### config.mk
export PLATFORM = asap7
export DESIGN_NAME = dpram_rd_engine_flat
export DESIGN_NICKNAME = d
export VERILOG_FILES = /design/src/rtl/dpram_rd_pkg.sv /design/src/rtl/dpram_rd_engine_if.sv /design/src/rtl/rd_skid_fifo.sv /design/src/rtl/dpram_rd_engine.sv /design/src/flat_wrapper.sv
export SDC_FILE = /design/constraint.sdc
export NUM_CORES = 1
export LEC_CHECK = 0
export BUFFER_PORTS_ARGS = -buffer_cell BUFx2_ASAP7_75t_R
export CORE_ASPECT_RATIO = 1.5
export CORE_MARGIN = 1
export CORE_UTILIZATION = 45
export CORNER = BC
export CTS_CLUSTER_DIAMETER = 50
export DETAILED_ROUTE_END_ITERATION = 10
export GPL_ROUTABILITY_DRIVEN = 0
export PLACE_DENSITY = 0.77
export SLEW_MARGIN = 10
export SYNTH_ARGS = -nofsm -noshare
export SYNTH_HDL_FRONTEND = slang
export SYNTH_SLANG_ARGS = --single-unit
### constraint.sdc
# times in ps, capacitances in fF
create_clock -name clk -period 234 [get_ports clk]
set_clock_uncertainty 20 [all_clocks]
set_input_delay 0 -clock clk [delete_from_list [all_inputs] [get_ports clk]]
set_output_delay 0 -clock clk [all_outputs]
set_load 1 [all_outputs]
### src/rtl/dpram_rd_pkg.sv
// Shared types and defaults for the dual-port RAM burst read engine.
// Holds the FSM state encoding, default widths and the skid FIFO depth.
// Imported by the interface, the skid FIFO and the engine top.
package dpram_rd_pkg;

   typedef enum logic [1:0] {
      IDLE  = 2'd0,
      READ  = 2'd1,
      DRAIN = 2'd2
   } state_t;

   localparam int DEF_AW     = 9;
   localparam int DEF_DW     = 16;
   localparam int DEF_LW     = 9;
   localparam int FIFO_DEPTH = 2;

endpackage

### src/rtl/dpram_rd_engine_if.sv
// Command and output-stream bundle of the burst read engine.
// master: scheduler/egress side (offers commands, accepts words).
// slave : the engine (accepts commands, presents words).
interface dpram_rd_engine_if #(
   parameter int AW = 9,
   parameter int DW = 16,
   parameter int LW = 9
);
   logic          cmd_valid;
   logic          cmd_ready;
   logic [AW-1:0] cmd_addr;
   logic [LW-1:0] cmd_len;
   logic          out_valid;
   logic          out_ready;
   logic [DW-1:0] out_data;
   logic          out_last;

   modport master (
      output cmd_valid, cmd_addr, cmd_len, out_ready,
      input  cmd_ready, out_valid, out_data, out_last
   );

   modport slave (
      input  cmd_valid, cmd_addr, cmd_len, out_ready,
      output cmd_ready, out_valid, out_data, out_last
   );
endinterface

### src/rtl/rd_skid_fifo.sv
// Two-entry FIFO holding read data plus its last flag.
// Latency: a pushed word is visible at the head the cycle after the push.
// Backpressure: none internally; the engine's credit rule keeps it from overflowing.
module rd_skid_fifo
   import dpram_rd_pkg::*;
#(
   parameter int W = DEF_DW + 1
) (
   input  logic         clk,
   input  logic         rst_n,
   input  logic         push,
   input  logic [W-1:0] push_dat,
   input  logic         pop,
   output logic [1:0]   count,
   output logic [W-1:0] head_dat
);
   logic [W-1:0] mem [FIFO_DEPTH];
   logic         wr_ptr;
   logic         rd_ptr;

   // Storage, pointers and occupancy; push and pop may coincide
   always_ff @(posedge clk or negedge rst_n) begin
      if (!rst_n) begin
         for (int i = 0; i < FIFO_DEPTH; i++) mem[i] <= '0;
         wr_ptr <= 1'b0;
         rd_ptr <= 1'b0;
         count  <= '0;
      end else begin
         if (push) begin
            mem[wr_ptr] <= push_dat;
            wr_ptr      <= ~wr_ptr;
         end
         if (pop) rd_ptr <= ~rd_ptr;
         count <= count + {1'b0, push} - {1'b0, pop};
      end
   end

   assign head_dat = mem[rd_ptr];
endmodule

### src/rtl/dpram_rd_engine.sv
// Burst read engine: turns (addr, len) commands into sequential RAM reads and a last-flagged stream.
// Latency: accept -> ram_re next cycle -> out_valid one cycle later; len words finish len+2 cycles after accept.
// Backpressure: reads issue only while FIFO occupancy + in-flight read < 2. Optional DPRAM_RD_STAT_EN adds stats.
module dpram_rd_engine
   import dpram_rd_pkg::*;
#(
   parameter int AW = DEF_AW,
   parameter int DW = DEF_DW,
   parameter int LW = DEF_LW
) (
   input  logic          clk,
   input  logic          rst_n,
   dpram_rd_engine_if.slave bus,
   output logic          ram_re,
   output logic [AW-1:0] ram_raddr,
   input  logic [DW-1:0] ram_dout,
   output logic          done
`ifdef DPRAM_RD_STAT_EN
   ,
   output logic [31:0]   stat_words,
   output logic [15:0]   stat_bursts
`endif
);
   state_t        state;
   logic [AW-1:0] addr_q;
   logic [LW-1:0] rem_q;
   logic          cmd_ready_q;
   logic          done_q;
   logic          inflight_q;
   logic          inflight_last_q;

   logic [1:0]    fifo_cnt;
   logic [DW:0]   head_dat;
   logic          head_vld;
   logic          push;
   logic          pop;
   logic          issue;
   logic          accept;
   logic          xfer;

   assign accept   = bus.cmd_valid & cmd_ready_q;
   assign xfer     = bus.out_valid & bus.out_ready;
   assign head_vld = (fifo_cnt != 2'd0);

   // A read may go out only if its word is guaranteed a FIFO slot whatever out_ready does
   assign issue = (state == READ) && (rem_q != '0) &&
                  ((fifo_cnt + {1'b0, inflight_q}) < 2'd2);

   assign ram_re        = issue;
   assign ram_raddr     = addr_q;
   assign bus.cmd_ready = cmd_ready_q;
   assign done          = done_q;

   // Output head: FIFO word first; with an empty FIFO the arriving RAM word passes straight through.
   // A bypassed word that is not taken is pushed, so the next cycle shows the same word from the FIFO.
   always_comb begin
      bus.out_valid = head_vld | inflight_q;
      bus.out_data  = '0;
      bus.out_last  = 1'b0;
      if (head_vld) begin
         bus.out_data = head_dat[DW-1:0];
         bus.out_last = head_dat[DW];
      end else if (inflight_q) begin
         bus.out_data = ram_dout;
         bus.out_last = inflight_last_q;
      end
      pop  = head_vld & bus.out_ready;
      push = inflight_q & (head_vld | ~bus.out_ready);
   end

   rd_skid_fifo #(.W(DW + 1)) u_fifo (
      .clk      (clk),
      .rst_n    (rst_n),
      .push     (push),
      .push_dat ({inflight_last_q, ram_dout}),
      .pop      (pop),
      .count    (fifo_cnt),
      .head_dat (head_dat)
   );

   // Command FSM with address/length counters, in-flight tracking and registered ready/done
   always_ff @(posedge clk or negedge rst_n) begin
      if (!rst_n) begin
         state           <= IDLE;
         addr_q          <= '0;
         rem_q           <= '0;
         cmd_ready_q     <= 1'b0;
         done_q          <= 1'b0;
         inflight_q      <= 1'b0;
         inflight_last_q <= 1'b0;
      end else begin
         done_q          <= 1'b0;
         inflight_q      <= issue;
         inflight_last_q <= issue && (rem_q == LW'(1));
         case (state)
            IDLE: begin
               // ready drops for the accept cycle and the done cycle that follows
               cmd_ready_q <= 1'b1;
               if (accept) begin
                  addr_q      <= bus.cmd_addr;
                  rem_q       <= bus.cmd_len;
                  cmd_ready_q <= 1'b0;
                  if (bus.cmd_len == '0) done_q <= 1'b1;
                  else                   state  <= READ;
               end
            end
            READ: begin
               cmd_ready_q <= 1'b0;
               if (issue) begin
                  addr_q <= addr_q + AW'(1);
                  rem_q  <= rem_q - LW'(1);
                  if (rem_q == LW'(1)) state <= DRAIN;
               end
            end
            DRAIN: begin
               cmd_ready_q <= 1'b0;
               if (xfer && bus.out_last) begin
                  done_q <= 1'b1;
                  state  <= IDLE;
               end
            end
            default: begin
               cmd_ready_q <= 1'b0;
               state       <= IDLE;
            end
         endcase
      end
   end

`ifdef DPRAM_RD_STAT_EN
   // Delivered-word counter (saturating) and done-pulse counter (wrapping)
   always_ff @(posedge clk or negedge rst_n) begin
      if (!rst_n) begin
         stat_words  <= '0;
         stat_bursts <= '0;
      end else begin
         if (xfer && (stat_words != 32'hFFFF_FFFF)) stat_words <= stat_words + 32'd1;
         stat_bursts <= stat_bursts + {15'd0, done_q};
      end
   end
`endif
endmodule

### src/flat_wrapper.sv
// flat-port wrapper written by rule: the top's interface ports become plain ports
module dpram_rd_engine_flat import dpram_rd_pkg::*;
#(
   parameter int AW = DEF_AW,
   parameter int DW = DEF_DW,
   parameter int LW = DEF_LW
)
  (clk, rst_n, ram_re, ram_raddr, ram_dout, done, bus_cmd_valid, bus_cmd_addr, bus_cmd_len, bus_out_ready, bus_cmd_ready, bus_out_valid, bus_out_data, bus_out_last);
  dpram_rd_engine_if #(.AW(AW), .DW(DW), .LW(LW)) bus_i ();
  input  logic clk;
  input  logic rst_n;
  output logic ram_re;
  output logic [AW-1:0] ram_raddr;
  input  logic [DW-1:0] ram_dout;
  output logic done;
  input wire logic [$bits(bus_i.cmd_valid)-1:0] bus_cmd_valid;
  input wire logic [$bits(bus_i.cmd_addr)-1:0] bus_cmd_addr;
  input wire logic [$bits(bus_i.cmd_len)-1:0] bus_cmd_len;
  input wire logic [$bits(bus_i.out_ready)-1:0] bus_out_ready;
  output wire logic [$bits(bus_i.cmd_ready)-1:0] bus_cmd_ready;
  output wire logic [$bits(bus_i.out_valid)-1:0] bus_out_valid;
  output wire logic [$bits(bus_i.out_data)-1:0] bus_out_data;
  output wire logic [$bits(bus_i.out_last)-1:0] bus_out_last;
  assign bus_i.cmd_valid = bus_cmd_valid;
  assign bus_i.cmd_addr = bus_cmd_addr;
  assign bus_i.cmd_len = bus_cmd_len;
  assign bus_i.out_ready = bus_out_ready;
  assign bus_cmd_ready = bus_i.cmd_ready;
  assign bus_out_valid = bus_i.out_valid;
  assign bus_out_data = bus_i.out_data;
  assign bus_out_last = bus_i.out_last;
  dpram_rd_engine #(.AW(AW), .DW(DW), .LW(LW)) u_core (.clk(clk), .rst_n(rst_n), .bus(bus_i), .ram_re(ram_re), .ram_raddr(ram_raddr), .ram_dout(ram_dout), .done(done));
endmodule
### asap7_excerpts/config.mk
# Excerpt of asap7/config.mk
# A value set with ?= is a default, which the design's own settings replace.
export DONT_USE_CELLS          = *x1p*_ASAP7* *xp*_ASAP7*
export DONT_USE_CELLS          += SDF* ICG*
export PLACE_DENSITY ?= 0.60
export MIN_ROUTING_LAYER       ?= M2
export MIN_CLK_ROUTING_LAYER   ?= M4
export MAX_ROUTING_LAYER       ?= M7
### asap7_excerpts/tech.lef
# Excerpt of asap7/lef/asap7_tech_1x_201209.lef
LAYER M1
  TYPE ROUTING ;
  DIRECTION VERTICAL ;
  PITCH 0.036 ;
  WIDTH 0.018 ;
END M1
LAYER M2
  TYPE ROUTING ;
  DIRECTION HORIZONTAL ;
  WIDTH 0.018 ;
  PITCH 0.045 0.036 ;
END M2
LAYER M3
  TYPE ROUTING ;
  DIRECTION VERTICAL ;
  PITCH 0.036 ;
  WIDTH 0.018 ;
END M3
LAYER M4
  TYPE ROUTING ;
  DIRECTION HORIZONTAL ;
  PITCH 0.048 ;
  WIDTH 0.024 ;
END M4
LAYER M5
  TYPE ROUTING ;
  DIRECTION VERTICAL ;
  PITCH 0.048 ;
  WIDTH 0.024 ;
END M5
LAYER M6
  TYPE ROUTING ;
  DIRECTION HORIZONTAL ;
  PITCH 0.064 ;
  WIDTH 0.032 ;
END M6
LAYER M7
  TYPE ROUTING ;
  DIRECTION VERTICAL ;
  PITCH 0.064 ;
  WIDTH 0.032 ;
  TYPE ROUTING ;
  DIRECTION VERTICAL ;
END M7
# Excerpt of asap7/lef/asap7sc7p5t_28_R_1x_220121a.lef
SITE asap7sc7p5t
  CLASS CORE ;
  SIZE 0.054 BY 0.270 ;
END asap7sc7p5t
### asap7_excerpts/setRC.tcl
# Excerpt of asap7/setRC.tcl
# kohm/um and fF/um, for estimates until the routed wires are extracted.
set_layer_rc -layer M2 -resistance 4.62311E-02 -capacitance 1.84542E-01
set_layer_rc -layer M3 -resistance 3.63251E-02 -capacitance 1.53955E-01
set_layer_rc -layer M4 -resistance 2.03083E-02 -capacitance 1.89434E-01
set_layer_rc -layer M5 -resistance 1.93005E-02 -capacitance 1.71593E-01
set_layer_rc -layer M6 -resistance 1.18619E-02 -capacitance 1.76146E-01
set_layer_rc -layer M7 -resistance 1.25311E-02 -capacitance 1.47030E-01
set_wire_rc -signal -resistance 3.23151E-02 -capacitance 1.73323E-01
set_wire_rc -clock -resistance 5.13971E-02 -capacitance 1.44549E-01
### asap7_excerpts/cells.lib
/* An excerpt, not the whole library; the values are those that the flow read. Cells: for some kinds
   of gate, the type with the most instances after synthesis of run 1. It also covers part of the
   worst setup path after layout of run 1. Delay tables are given for some arcs of that path, cut to
   the rows and columns near its slews and loads. Units and nominal conditions, the same in each
   file, are given once. Other cells, attributes and tables are omitted. */
/* asap7/lib/NLDM/asap7sc7p5t_AO_RVT_FF_nldm_211120.lib.gz */
library (asap7sc7p5t_AO_RVT_FF_nldm_211120) {
  delay_model : table_lookup;
  capacitive_load_unit (1,ff);
  leakage_power_unit : "1pW";
  time_unit : "1ps";
  voltage_unit : "1V";
  input_threshold_pct_fall : 50;
  input_threshold_pct_rise : 50;
  nom_temperature : 0;
  nom_voltage : 0.77;
  output_threshold_pct_fall : 50;
  output_threshold_pct_rise : 50;
  slew_lower_threshold_pct_fall : 10;
  slew_lower_threshold_pct_rise : 10;
  slew_upper_threshold_pct_fall : 90;
  slew_upper_threshold_pct_rise : 90;
  operating_conditions (PVT_0P77V_0C) {
    process : 1;
    temperature : 0;
    voltage : 0.77;
  }
  lu_table_template (delay_template_7x7_x1) {
    variable_1 : input_net_transition;
    variable_2 : total_output_net_capacitance;
  }
  cell (AO211x2_ASAP7_75t_R) {
    area : 0.23328;
    pin (Y) {
      direction : output;
      function : "(A1 * A2) + (B) + (C)";
      timing () {
        related_pin : "A2";
        timing_sense : positive_unate;
        timing_type : combinational;
        cell_rise (delay_template_7x7_x1) {
          index_1 ("10, 20, 40");
          index_2 ("11.52, 23.04");
          values ( \
            "36.6463, 52.1224", \
            "38.5315, 53.9858", \
            "41.9477, 57.4455" \
          );
        }
      }
    }
    pin (A1) {
      direction : input;
      capacitance : 0.99904;
    }
    pin (A2) {
      direction : input;
      capacitance : 0.946684;
    }
    pin (B) {
      direction : input;
      capacitance : 0.903784;
    }
    pin (C) {
      direction : input;
      capacitance : 0.944065;
    }
  }
  cell (AO21x1_ASAP7_75t_R) {
    area : 0.08748;
    leakage_power () {
      value : 82.0151;
    }
    pin (Y) {
      direction : output;
      function : "(A1 * A2) + (B)";
    }
    pin (A1) {
      direction : input;
      capacitance : 0.620008;
    }
    pin (A2) {
      direction : input;
      capacitance : 0.634173;
    }
    pin (B) {
      direction : input;
      capacitance : 0.634463;
    }
  }
}
/* asap7/lib/NLDM/asap7sc7p5t_INVBUF_RVT_FF_nldm_220122.lib.gz */
library (asap7sc7p5t_INVBUF_RVT_FF_nldm_211120) {
  lu_table_template (delay_template_7x7_x1) {
    variable_1 : input_net_transition;
    variable_2 : total_output_net_capacitance;
  }
  cell (BUFx2_ASAP7_75t_R) {
    area : 0.0729;
    pin (Y) {
      direction : output;
      function : "A";
      timing () {
        related_pin : "A";
        timing_sense : positive_unate;
        timing_type : combinational;
        cell_rise (delay_template_7x7_x1) {
          index_1 ("5, 10, 20");
          index_2 ("1.44, 2.88, 5.76");
          values ( \
            "12.833, 15.1458, 19.2469", \
            "14.375, 16.6819, 20.7855", \
            "17.1077, 19.4002, 23.4934" \
          );
        }
      }
    }
    pin (A) {
      direction : input;
      capacitance : 0.577042;
    }
  }
  cell (INVx1_ASAP7_75t_R) {
    area : 0.04374;
    leakage_power () {
      value : 32.6162;
    }
    pin (Y) {
      direction : output;
      function : "!A";
    }
    pin (A) {
      direction : input;
      capacitance : 0.683716;
    }
  }
}
/* asap7/lib/NLDM/asap7sc7p5t_SIMPLE_RVT_FF_nldm_211120.lib.gz */
library (asap7sc7p5t_SIMPLE_RVT_FF_nldm_250407) {
  lu_table_template (delay_template_7x7) {
    variable_1 : input_net_transition;
    variable_2 : total_output_net_capacitance;
  }
  cell (AND5x1_ASAP7_75t_R) {
    area : 0.11664;
    pin (Y) {
      direction : output;
      function : "(A * B * C * D * E)";
      timing () {
        related_pin : "A";
        timing_sense : positive_unate;
        timing_type : combinational;
        cell_rise (delay_template_7x7) {
          index_1 ("20, 40");
          index_2 ("5.76, 11.52");
          values ( \
            "42.3615, 58.2987", \
            "46.6316, 62.6199" \
          );
        }
      }
    }
    pin (A) {
      direction : input;
      capacitance : 0.565781;
    }
    pin (B) {
      direction : input;
      capacitance : 0.521039;
    }
    pin (C) {
      direction : input;
      capacitance : 0.519626;
    }
    pin (D) {
      direction : input;
      capacitance : 0.519304;
    }
    pin (E) {
      direction : input;
      capacitance : 0.560405;
    }
  }
  cell (NOR2x1_ASAP7_75t_R) {
    area : 0.08748;
    cell_leakage_power : 45.8729;
    leakage_power () {
      value : 45.8729;
    }
    pin (Y) {
      direction : output;
      function : "(!A * !B)";
    }
    pin (A) {
      direction : input;
      capacitance : 1.08944;
    }
    pin (B) {
      direction : input;
      capacitance : 1.10419;
    }
  }
}
/* asap7/lib/NLDM/asap7sc7p5t_SEQ_RVT_FF_nldm_220123.lib */
library (asap7sc7p5t_SEQ_RVT_FF_nldm_220123) {
  lu_table_template (delay_template_7x7) {
    variable_1 : input_net_transition;
    variable_2 : total_output_net_capacitance;
  }
  cell (DFFASRHQNx1_ASAP7_75t_R) {
    area : 0.37908;
    leakage_power () {
      value : 190.671;
    }
    pin (QN) {
      direction : output;
      function : "IQN";
      timing () {
        related_pin : "CLK";
        timing_sense : non_unate;
        timing_type : rising_edge;
        cell_rise (delay_template_7x7) {
          index_1 ("10, 20, 40");
          index_2 ("1.44, 2.88, 5.76");
          values ( \
            "42.001, 47.8334, 57.5094", \
            "44.7092, 50.5411, 60.2201", \
            "48.6359, 54.4694, 64.1477" \
          );
        }
      }
    }
    pin (CLK) {
      direction : input;
      capacitance : 0.503152;
    }
    pin (D) {
      direction : input;
      capacitance : 0.623429;
    }
    pin (RESETN) {
      direction : input;
      capacitance : 0.802909;
    }
    pin (SETN) {
      direction : input;
      capacitance : 1.16446;
    }
    ff (IQN,IQNN) {
      clear : "!SETN";
      clocked_on : "CLK";
      next_state : "!D";
      preset : "!RESETN";
    }
  }
}
---- After elaboration in Yosys (flattened, before gate mapping) ----
Cells that the tools add are included.
word-level totals
  flip-flop bits (word level) ............. 62
  input bits .............................. 38
  output and inout bits ................... 30
  logic and storage cells ................. 80
operators by class
  $add $sub $neg .......................... 5
  $lt $le $gt $ge ......................... 4
  equal/unequal tests ..................... 8
  multiplexer cells ....................... 28
  bitwise gates (word level) .............. 11
  reductions and logical operators ........ 12
operators by type and width
  kind                   count
  $mux W17               4
  $mux W9                4
  $pmux W9 S2            2
  $bwmux W34             1
  $mux W16               2
  $demux W17 S1          1
  $mux W2                5
  $add A9 B1 Y9 const B  1
  $eq A9 B1 Y1 const B   1
  $logic_not A9 Y1       1
  $reduce_bool A9 Y1     1
  $sub A9 B1 Y9 const B  1
  $mux W1                7
  $ne A2 B1 Y1 const B   3
  $pmux W2 S3            1
  $logic_and A1 B1 Y1    5
  $reduce_and A5 Y1      1
  $add A2 B1 Y2          2
  $and A1 B1 Y1          4
  $ge A2 B2 Y1 const B   2
  $ne A2 B2 Y1 const B   2
  $not A1 Y2             2
  $reduce_bool A2 Y1     2
  $not A1 Y1             3
  other kinds (9)        10

---- Logic depth before layout (Yosys ltp) ----
Gate-level depths: netlist of run 1.
  depth after elaboration ................. 8
  gate-level depth with buffers ........... 8
  mapped depth without buffers ............ 5

---- Cells and area by module ----
Synthesis of run 1 repeated with hierarchy kept, for this count alone.
unflattened totals
  cells, all modules ...................... 422
  area, all modules ....................... 57.445 µm²
by module, submodules not included
  module           times used  cells each  area an instance (µm²)
  dpram_rd_engine  1           233         29.627
  rd_skid_fifo     1           189         27.819

---- Worst setup path before layout of run 1 ----
No wires, ideal clock.
  path type ............................... register -> register
  start point ............................. reg u_core.rem_q[0]
  end point ............................... reg u_core.rem_q[8]
  data arrival time ....................... 189.7 ps
  required time ........................... 199.3 ps
  slack ................................... 9.6 ps
  stages on the path, launching flop included .. 7
  period minus slack after synthesis ...... 224.4 ps
  cell sequence ........................... DFFASRHQNx1 AND4x2 AO22x2 AOI211x1 BUFx6f OAI21x1 AO22x2
on the way
  longest elaborated chain between the ends .. 5
  elaborated cells on any way between the ends .. 8
  those cells by class .................... add/sub (1); eq/ne (1); mux (2); reduce/logical (4)
RTL lines
  item                                                   line                    source
  start, declared                                        dpram_rd_engine.sv:26   logic [LW-1:0] rem_q;
  start signal, assigned                                 dpram_rd_engine.sv:101  rem_q <= bus.cmd_len;
  start signal, assigned                                 dpram_rd_engine.sv:111  rem_q <= rem_q - LW'(1);
  branches (longest 5 deep; another with $sub A9 B1 Y9)  --
Several ways; the timed one is not identified. The select of a mux whose other input is x is not followed.
A chain may end at the register's enable or synchronous reset.

---- Final worst setup path of run 1 ----
  start point ............................. reg u_core.rem_q[8]
  end point ............................... reg u_core.addr_q[6], in the netlist u_core.ram_raddr[6]
on the way
  longest elaborated chain between the ends .. 5
RTL lines
  item                               line                    source
  $reduce_bool A9 Y1                 dpram_rd_engine.sv:46   assign issue = (state == READ) && (rem_q != '0) &&
  $logic_and A1 B1 Y1 (2 in series)  dpram_rd_engine.sv:46
  $ne A2 B1 Y1 (no line)             --
  $reduce_and A3 Y1 (no line)        --
  end signal, assigned               dpram_rd_engine.sv:100  addr_q <= bus.cmd_addr;
  end signal, assigned               dpram_rd_engine.sv:110  addr_q <= addr_q + AW'(1);
  end, declared                      dpram_rd_engine.sv:25   logic [AW-1:0] addr_q;
Every way passes these cells.

---- The excerpt's cells in the synthesized netlist of run 1 ----
cells by type
  library cell                   count  total area (µm²)
  AO21x1                         76     6.648
  DFFASRHQNx1                    62     23.503
  INVx1                          43     1.881
  NOR2x1                         38     3.324
  BUFx2                          16     1.166
  AND5x1                         4      0.467
  AO211x2                        1      0.233
  types not in the excerpt (29)  151    15.644
  all cells                      391    52.867

---- Cell delays on the worst setup path of the routed design of run 1 ----
Extracted parasitics: loads include the wires, and delays are computed at the effective capacitance, not at the whole load.
start of the path
  path type ............................... register -> register
  clock arrival at the launching flip-flop .. 45.5 ps
arc by arc
  library cell  pins       edges         wire delay to the input (ps)  input slew (ps)  fanout  load (fF)  cell delay (ps)  arrival at the output (ps)
  DFFASRHQNx1   CLK to QN  rise to rise  0.0                           15.1             3       2.57       47.9             93.4
  AND5x1        A to Y     rise to rise  0.1                           25.8             2       1.76       32.5             126.0
  AO22x2        A2 to Y    rise to rise  0.3                           18.1             5       5.17       26.6             152.9
  AO211x2       A2 to Y    rise to rise  0.5                           20.5             12      12.16      37.9             191.2
  AO21x1        B to Y     rise to rise  3.8                           44.7             1       1.17       18.5             213.6
  AO22x1        A2 to Y    rise to rise  0.2                           11.0             1       0.74       17.8             231.5
  BUFx2         A to Y     rise to rise  0.1                           9.2              1       0.79       13.1             244.7
at the end point
  data arrival time ....................... 244.7 ps
  required time ........................... 246.8 ps
  slack ................................... 2.1 ps

==> results.md, run 1 <==
- **1st-pass router iterations** 4
- **Max-Slew Margin vs Limit** 65.2%
- **dominant cells by area after synthesis** DFFASRHQNx1, AO21x1, NOR2x1
- **global route overflow** 0
- **critical path, cell by cell** AND5x1 > AO22x2 > AO211x2 > AO21x1 > AO22x1 > BUFx2
- **count of maximum capacitance violations** 0
- **Via-to-Cell Ratio** 6.18
- **WL/cell** 1.60 um
- **count of unique library cells instantiated by Yosys** 36
- **via count of the first global-routing pass** 4663
- **number of routed nets with antenna violations** 0
- **latest clock arrival within the worst-skew pair** 46 ps
- **Post-Syn Area per Cell** 0.135 um^2
- **pre-CTS worst setup slack** 9.32 ps
- **number of nets at the end of the flow** 766
- **Crit path max-delay family** compound AO/OA/AOI/OAI gates
- **HP Class** in -> reg
- **area enclosed by the die boundary** 166 um^2
- **crit path buf inv count** 1
- **area share of fa/ha/maj cells after synthesis** 0%
- **Final Hold Viols** 0
- **vias** 5120
- **clock slew seen by the registers of the worst setup and hold paths** 16 ps
- **Worst EP arrival** 245 ps
- **worst setup slack for register-to-register paths** 2 ps
- **number of buffers added on ports** 67
- **pin count of the biggest net entering global routing** 63
- **Reg-to-Reg Start** u_core.rem_q[8]
- **Sum Neg Setup Slack** 0 ps
- **count of final setup violators** 0
- **cell count after placement** 620
- **most frequent cells in the layout** BUFx2, AO21x1, DFFASRHQNx1, TIEHIx1, INVx1
- **Placed Instance Area** 63.9 um^2
- **first-pass GRT wire length** 2060 um
- **kind of critical path** reg -> reg
- **compound-gate portion of the synthesized area** 27.2%
- **number of max-slew violations in the final report** 0
- **number of H-tree branching levels** 3
- **Total GRT Usage** 9.37%
- **share of synthesized area occupied by flip-flops and latches** 44.5%
- **CP Max Fanout** 12
- **M4 layer wire length in the routed design** 122 um
- **largest family of logic cells by synthesized area** compound AO/OA/AOI/OAI gates
- **TritonCTS clock tree** done
- **endpoint of the worst setup timing path** u_core.ram_raddr[6]
- **top-level port count** 68
- **chip width** 10.8 um
- **XOR/XNOR Fraction of Synth Area** 0.910%
- **cell area power density** 37500 nW/um^2
- **fraction of final layout cells with drive strength greater than 1** 48.7%
- **number of non-filler instances in the completed layout** 829
- **detailed-route wire length** 1330 um
- **cell with the largest stage delay on the worst path** DFFASRHQNx1
- **routed length on M3** 753 um
- **final HPWL from detailed placement** 793 um
- **TritonCTS Sinks** 62
- **number of cells on the worst reg-to-reg path** 6
- **crit path launch type** register
- **element type at the critical path end** register
- **post-route worst setup slack** 2.09 ps
- **synth-to-layout area growth** 51.6%
- **simple-gate share of the synthesized area** 20.0%
- **number of instances in the synthesized netlist** 391
- **most common library cell in the layout ignoring fill and taps** BUFx2
- **Crit Reg-Reg Endpoint** u_core.ram_raddr[6]
- **CP Data Required Time** 247 ps
- **number of design rule violations left after detail routing** 0
- **highest metal layer with signal wires** M5
- **worst setup path startpoint** u_core.rem_q[8]
- **effective utilization at floorplan** 46.3%
- **IR Drop Worst-Case VDD** 8.38 mV
- **floorplan die height** 15.3 um
- **number of buffers on the longest clock path** 2
- **period utilization** 99.1%
- **Hold Slack** 2.70 ps
- **Slowest Stage Delay on Critical Path** 48 ps
- **1st-iter DRT viols** 92
- **LEAKAGE** 41.2 nW
- **yosys warns** 1
- **floorplan row count** 48
- **worst-margin pin slew** 111 ps
- **final design area excluding fillers** 80.1 um^2
- **library cell used as clock root buffer** BUFx4
- **status** finished, final reports clean
- **share of the synthesized area in the top cell type** 44.5%
- **maximum achievable frequency** 4310 MHz
- **total number of cells along the worst setup path** 6
- **antenna diode count** 0
- **wire length on M2** 416 um
- **Final min period** 232 ps
- **area of the core** 114 um^2
- **Hold Path Stages** 6
- **TritonCTS buffer count** 9
- **cell taking the most area after synthesis** DFFASRHQNx1
- **number of register bits inferred by synthesis** 62
- **area of the mapped netlist** 52.9 um^2
-- synth_stat cells (all sizes together) --
cell / count
DFFASRHQN: 62
AOI21: 9
OR4: 4
OR2: 3
BUF: 25
INV: 43
AND5: 4
OAI21: 6
NOR3: 1
AO22: 9
OA21: 28
XOR2: 1
AND4: 4
OA22: 2
AO211: 1
OAI22: 2
AND2: 7
OR5: 1
AOI211: 1
AO33: 1
AND3: 24
XNOR2: 2
OR3: 5
AO21: 76
NOR2: 38
AO32: 1
NAND2: 25
TIEHI: 1
AOI22: 2
OA211: 3
-- where the power goes --
part	switching [mW]	internal [mW]	total, mW	leakage (nW)
clock network	0.147	0.214	0.361	1.71
registers	0.155	0.678	0.832	7.27
logic	0.836	0.979	1.81	32.3
-- through the flow --
stage               util (%)  total power [mW]
floorplan                  -              2.08
global placement        56.0              2.39
detailed placement      56.0              2.41
CTS                     66.0              2.92
global route            70.3              3.11
finish                  70.3              3.01
-- what timing repair did --
item	CTS	global route
setup endpoints to repair	0	19
hold buffers	128	61
hold endpoints to repair	121	85
setup buffers	0	4
gates resized for setup	0	3
-- sequential cells by signal (all words and copies together), names as in the netlist --
signal	cells
u_core.u_fifo.wr_ptr	1
u_core.ram_raddr	9
u_core.u_fifo.rd_ptr	1
u_core.inflight_q	1
u_core.u_fifo.count	2
u_core.done	1
u_core.u_fifo.mem	34
u_core.inflight_last_q	1
u_core.state	2
u_core.rem_q	9
u_core.bus.cmd_ready	1
-- logic make-up after synthesis --
kind of cell	after synthesis
AOI/OAI and AO/OA	141
and+or+nand+nor	116
buffers and inverters	68
other	1
xor gates and xnor gates	3
DFF	62
-- worst min-delay path by stage --
stage	startpoint	end	slack (ps)
floorplan	rst_n	u_core.bus.cmd_ready	-37
global placement	bus_cmd_valid	u_core.bus.cmd_ready	-4
detailed placement	bus_cmd_valid	u_core.bus.cmd_ready	-4
CTS	bus_cmd_addr[6]	u_core.ram_raddr[6]	-41
global route	bus_cmd_len[0]	u_core.rem_q[0]	2
finish	bus_cmd_len[0]	u_core.rem_q[0]	3
-- worst min-delay path, cell delays in order --
cell and delay (ps):
BUFx2 10, BUFx2 12, BUFx2 12, BUFx2 14
OA21x2 16, OA22x2 16
-- routing by layer --
| metal | global-route usage [%] | vias to the layer above |
|---|---|---|
| M5 | 2.28 | 0 |
| M6 | 0 | 0 |
| M2 | 17.4 | 2761 |
| M4 | 2.84 | 45 |
| M7 | 0 | - |
| M3 | 22.5 | 368 |
| M1 | - | 1946 |
-- cell type report --
cell class | count | area (um^2)
tie | 62 | 2.71
sequential | 62 | 23.5
tap | 96 | 2.80
inverter | 43 | 1.88
timing repair buffer | 290 | 21.8
clock buffer | 15 | 1.98
multi-input combinational | 260 | 25.4
clock inverter | 1 | 0.0875
fill | 544 | 33.9
Note: power is estimated with default switching activity, not from simulation.
==> run 2, diff against run 1 <==
--- a/config.mk
+++ b/config.mk
@@ -8,12 +8,12 @@
 export BUFFER_PORTS_ARGS = -buffer_cell BUFx2_ASAP7_75t_R
 export CORE_ASPECT_RATIO = 1.5
 export CORE_MARGIN = 1
-export CORE_UTILIZATION = 45
+export CORE_UTILIZATION = 55
 export CORNER = BC
 export CTS_CLUSTER_DIAMETER = 50
 export DETAILED_ROUTE_END_ITERATION = 10
 export GPL_ROUTABILITY_DRIVEN = 0
-export PLACE_DENSITY = 0.77
+export PLACE_DENSITY = 0.89
 export SLEW_MARGIN = 10
 export SYNTH_ARGS = -nofsm -noshare
 export SYNTH_HDL_FRONTEND = slang
==> run 2 against run 1 <==
Against the previous run:
- the run now ends with setup timing unresolved
- setup slack worse by 2.1 ps
- clock-buffer cell count down 1
- critical endpoint is now u_core.ram_raddr[2]
- routed wire length up 8.8%
- largest cell class unchanged
==> results.md, run 2 (synthesized netlist as in run 1, its figures left out) <==
- **chip width** 10.0 um
- **Max-Slew Margin vs Limit** 66.8%
- **floorplan die height** 14.0 um
- **fraction of M3 tracks used by global routing** 26.6%
- **CP Data Required Time** 247 ps
- **global-route M2 utilization** 21.4%
- **number of buffers on the longest clock path** 2
- **latest clock arrival within the worst-skew pair** 46 ps
- **number of design rule violations left after detail routing** 0
- **1st-iter DRT viols** 99
- **Final Hold Viols** 0
- **TritonCTS buffer count** 9
- **antenna diode count** 0
- **global route overflow** 0
- **post-route worst setup slack** -0.00538 ps
- **failing checks** setup timing
- **area enclosed by the die boundary** 140 um^2
- **clock slew seen by the registers of the worst setup and hold paths** 16 ps
- **number of H-tree branching levels** 3
- **1st-pass router iterations** 4
- **Worst EP arrival** 247 ps
- **count of final setup violators** 1
- **top-level port count** 68
- **area of the core** 94.3 um^2
- **Via-to-Cell Ratio** 6.32
- **overall power** 3.03 mW
- **Total GRT Usage** 11.4%
- **number of cells on the worst reg-to-reg path** 7
- **detailed-route wire length** 1440 um
- **IR Drop Worst-Case VDD** 8.77 mV
- **worst-margin pin slew** 106 ps
- **final HPWL from detailed placement** 772 um
- **TritonCTS clock tree** done
- **via count of the first global-routing pass** 4727
- **number of routed nets with antenna violations** 0
- **count of maximum capacitance violations** 0
- **first-pass GRT wire length** 2070 um
- **status** finished, violations left
- **crit path launch type** register
- **period utilization** 100%
- **cell count after placement** 609
- **pin count of the biggest net entering global routing** 34
- **floorplan row count** 44
- **register ranked first by flip-flop count** u_core.u_fifo.mem
- **number of buffers added on ports** 67
- **TritonCTS Sinks** 62
- **vias** 5180
- **most common library cell in the layout ignoring fill and taps** BUFx2
- **WL/cell** 1.76 um
- **setup repair after global routing missed its margin** true
- **most frequent cells in the layout** BUFx2, AO21x1, DFFASRHQNx1, TIEHIx1, INVx1
- **number of non-filler instances in the completed layout** 820
- **library cell used as clock root buffer** BUFx4
- **CP Max Fanout** 14
- **pre-CTS worst setup slack** 17.5 ps
- **number of max-slew violations in the final report** 0
- **LEAKAGE** 41.1 nW
- **maximum achievable frequency** 4270 MHz
- **synth-to-layout area growth** 50.9%
- **element type at the critical path end** register
- **routing layer with the top usage in global route** M3
- **number of nets at the end of the flow** 765
- **fraction of final layout cells with drive strength greater than 1** 48.6%
- **cell area power density** 37900 nW/um^2
- **kind of critical path** reg -> reg
- **max FFs per register** 34
- **Final min period** 234 ps
- **Hold Slack** 0.336 ps
- **effective utilization at floorplan** 56.1%
- **HP Class** in -> async
- **global-route track usage on M4** 2.90%
run 2: final cells by class:
type	instances	area [um^2]
Fill cell	363	14.5
Sequential cell	62	23.5
Multi-Input combinational cell	260	25.4
Tap cell	88	2.57
Inverter	43	1.88
Tie cell	62	2.71
Timing Repair Buffer	289	21.9
Clock inverter	2	0.146
Clock buffer	14	1.71
run 2: critical path: stages (launching register included):
cell and delay, ps:
DFFASRHQNx1 61, AND2x2 35, BUFx6f 21, AND4x1 24
AO21x1 13, BUFx2 13, AO21x1 13, BUFx2 13
run 2: timing repair:
item / CTS / global route
setup buffers: 0 / 5
endpoints found under the setup margin: 0 / 20
hold buffers: 128 / 62
hold endpoints to repair: 121 / 24
gates resized for setup: 0 / 2
run 2: per-layer routing:
layer / up-vias / wire (um)
M1: 1944 / -
M2: 2773 / 410
M3: 414 / 829
M4: 49 / 160
M5: 0 / 41
M6: 0 / 0
M7: - / 0
run 2: final timing paths:
check | from | to | slack, ps
setup / recovery | u_core.state[1] | u_core.ram_raddr[2] | -0.005
hold / removal | rst_n | u_core.u_fifo.mem[12] | 0.3
setup reg to reg | u_core.state[1] | u_core.ram_raddr[2] | -0.005
hold reg to reg | u_core.rem_q[3] | u_core.rem_q[3] | 22
max in group asynchronous | rst_n | u_core.u_fifo.mem[18] | 146
min in group clk | bus_cmd_len[0] | u_core.rem_q[0] | 3
run 2: through the flow:
| step | instance area, um^2 | TNS, ps | util [%] |
|---|---|---|---|
| final | 79.8 | -0.00538 | 84.6 |
| after detailed placement | 63.6 | 0 | 67.4 |
| after global routing | 79.8 | -8.47 | 84.6 |
| after CTS | 74.8 | 0 | 79.3 |
| after floorplan | 55.5 | 0 | - |
| after global placement | 63.6 | 0 | 67.4 |
run 2: report_power, final:
| part | internal, mW | leakage, nW | switching (mW) |
|---|---|---|---|
| Sequential | 0.678 | 7.27 | 0.166 |
| Clock | 0.183 | 1.48 | 0.149 |
| Combinational | 0.994 | 32.4 | 0.857 |
==> run 3, diff against run 2 <==
--- a/config.mk
+++ b/config.mk
@@ -8,12 +8,12 @@
 export BUFFER_PORTS_ARGS = -buffer_cell BUFx2_ASAP7_75t_R
 export CORE_ASPECT_RATIO = 1.5
 export CORE_MARGIN = 1
-export CORE_UTILIZATION = 55
+export CORE_UTILIZATION = 29
 export CORNER = BC
 export CTS_CLUSTER_DIAMETER = 50
 export DETAILED_ROUTE_END_ITERATION = 10
 export GPL_ROUTABILITY_DRIVEN = 0
-export PLACE_DENSITY = 0.89
+export SETUP_SLACK_MARGIN = 15.0
 export SLEW_MARGIN = 10
 export SYNTH_ARGS = -nofsm -noshare
 export SYNTH_HDL_FRONTEND = slang
==> run 3 against run 2 <==
Against the previous run:
- clock-buffer cell count down 2
- hold slack worse by 0.44 ps
- largest power group unchanged
- global-route usage down 4.6 points
- power down 0.47%
- cell area up 2.0%
- critical path type unchanged
- sequential power down 0.8%
- clock power about the same
- die area up 72%
- core utilization down 39 points
- register-to-register slack better by 9 ps
- maximum frequency up 4.1%
- the run ends with hold timing unresolved
==> results.md, run 3 (synthesized netlist as in run 1, its figures left out) <==
- **status** finished, violations left
- **failing checks** hold timing
- **HP Class** in -> reg
- **Crit path max-delay family** compound AO/OA/AOI/OAI gates
- **maximum achievable frequency** 4450 MHz
- **TritonCTS Sinks** 62
- **via count of the first global-routing pass** 4825
- **TritonCTS clock tree** done
- **WL/cell** 1.59 um
- **latest clock arrival within the worst-skew pair** 46 ps
- **global route overflow** 0
- **area of the core** 178 um^2
- **register ranked first by flip-flop count** u_core.u_fifo.mem
- **count of maximum capacitance violations** 0
- **number of non-filler instances in the completed layout** 850
- **Reg-to-Reg Start** u_core.u_fifo.count[0]
- **crit path buf inv count** 1
- **number of design rule violations left after detail routing** 0
- **critical path, cell by cell** OR3x1 > AO22x2 > AOI211x1 > BUFx6f > AO21x1 > OA21x2
- **number of cells on the worst reg-to-reg path** 6
- **IR Drop Worst-Case VDD** 15.9 mV
- **worst-margin pin slew** 103 ps
- **number of nets at the end of the flow** 763
- **cell with the largest stage delay on the worst path** DFFASRHQNx1
- **element type at the critical path end** register
- **Final Hold Viols** 1
- **most frequent cells in the layout** BUFx2, AO21x1, DFFASRHQNx1, TIEHIx1, INVx1
- **number of buffers added on ports** 67
- **TritonCTS buffer count** 9
- **floorplan die height** 18.5 um
- **crit path launch type** register
- **Crit Reg-Reg Endpoint** u_core.ram_raddr[7]
- **vias** 4918
- **number of routed nets with antenna violations** 0
- **kind of critical path** reg -> reg
- **library cell used as clock root buffer** BUFx4
- **cell count after placement** 640
- **Hold Slack** -0.0997 ps
- **setup repair after global routing missed its margin** true
- **most common library cell in the layout ignoring fill and taps** BUFx2
- **CP Data Required Time** 247 ps
- **first-pass GRT wire length** 2130 um
- **Total GRT Usage** 6.71%
- **CP Max Fanout** 11
- **floorplan row count** 60
- **pin count of the biggest net entering global routing** 34
- **fraction of final layout cells with drive strength greater than 1** 48.8%
- **Slowest Stage Delay on Critical Path** 60 ps
- **chip width** 13.0 um
- **Hold Path Stages** 7
- **max FFs per register** 34
- **number of max-slew violations in the final report** 0
- **antenna diode count** 0
- **final HPWL from detailed placement** 844 um
- **Worst EP arrival** 238 ps
- **Final min period** 225 ps
- **startpoint of the lowest-slack hold path** bus_cmd_len[7]
- **effective utilization at floorplan** 29.8%
- **1st-iter DRT viols** 113
- **top-level port count** 68
- **number of buffers on the longest clock path** 2
- **period utilization** 96.0%
- **cell area power density** 37000 nW/um^2
- **clock slew seen by the registers of the worst setup and hold paths** 16 ps
- **Max-Slew Margin vs Limit** 67.9%
- **end point of the most critical hold path** u_core.done
- **LEAKAGE** 41.9 nW
- **synth-to-layout area growth** 53.8%
- **number of H-tree branching levels** 3
- **detailed-route wire length** 1350 um
- **Via-to-Cell Ratio** 5.79
- **area enclosed by the die boundary** 241 um^2
- **Sum Neg Setup Slack** 0 ps
- **worst setup slack for register-to-register paths** 9 ps
- **1st-pass router iterations** 2
- **worst setup path startpoint** u_core.u_fifo.count[0]
- **count of final setup violators** 0
## run 3: worst max path at each step
| stage | to | slack, ps | depth (start not counted) |
|---|---|---|---|
| floorplan | u_core.rem_q[8] | 13 | 6 |
| global placement | u_core.rem_q[8] | 5 | 6 |
| detailed placement | u_core.rem_q[8] | -0.03 | 6 |
| CTS | u_core.ram_raddr[1] | 10 | 6 |
| global route | u_core.ram_raddr[1] | 5 | 6 |
| finish | u_core.ram_raddr[7] | 9 | 6 |
## run 3: where the power goes
group          internal (mW)  total [mW]  switching (mW)
logic                   1.02        1.84           0.827
registers              0.677       0.837           0.160
clock network          0.177       0.334           0.156
total                   1.87        3.01            1.14
## run 3: area by class of cell
cell class	instances	area, um^2
sequential	62	23.5
clock inverter	4	0.321
clock buffer	12	1.56
fill	847	96.3
tie	62	2.71
multi-input combinational	260	25.4
tap	120	3.50
inverter	43	1.88
timing repair buffer	287	22.4
## run 3: timing repair
action / in CTS / in global routing
cloned: 1 / 0
setup buffers: 12 / 7
endpoints found under the setup margin: 51 / 47
hold endpoints to repair: 109 / 24
hold buffers: 135 / 39
pin swaps: 5 / 1
gates resized for setup: 13 / 11
## run 3: metrics by stage
step | utilization (%) | hold slack [ps] | total power, mW | worst slack, ps | instance area, um^2
detailed placement | 36.2 | -4.50 | 2.41 | -0.0306 | 64.3
finish | 45.8 | -0.0997 | 3.01 | 9.27 | 81.3
floorplan | - | -36.9 | 2.08 | 12.8 | 55.5
CTS | 43.6 | -39.2 | 2.91 | 10.4 | 77.4
global placement | 36.2 | -4.62 | 2.39 | 4.69 | 64.3
global route | 45.8 | 0.628 | 3.12 | 5.05 | 81.3
## run 3: worst reg2reg max path, stage by stage (launching register included)
cell and delay, ps:
DFFASRHQNx1 60, OR3x1 28, AO22x2 24, AOI211x1 24
BUFx6f 23, AO21x1 17, OA21x2 16
## run 3: layer usage
layer  vias to the layer above  routed length (um)  part of all wire (%)  track usage, %
M1                        1940                   -                     -               -
M3                         257                 750                    55            15.4
M6                           0                   0                     0               0
M2                        2691                 446                    33            13.1
M4                          30                 126                   9.3            2.27
M5                           0                  29                   2.1            1.57
M7                           -                   0                     0               0
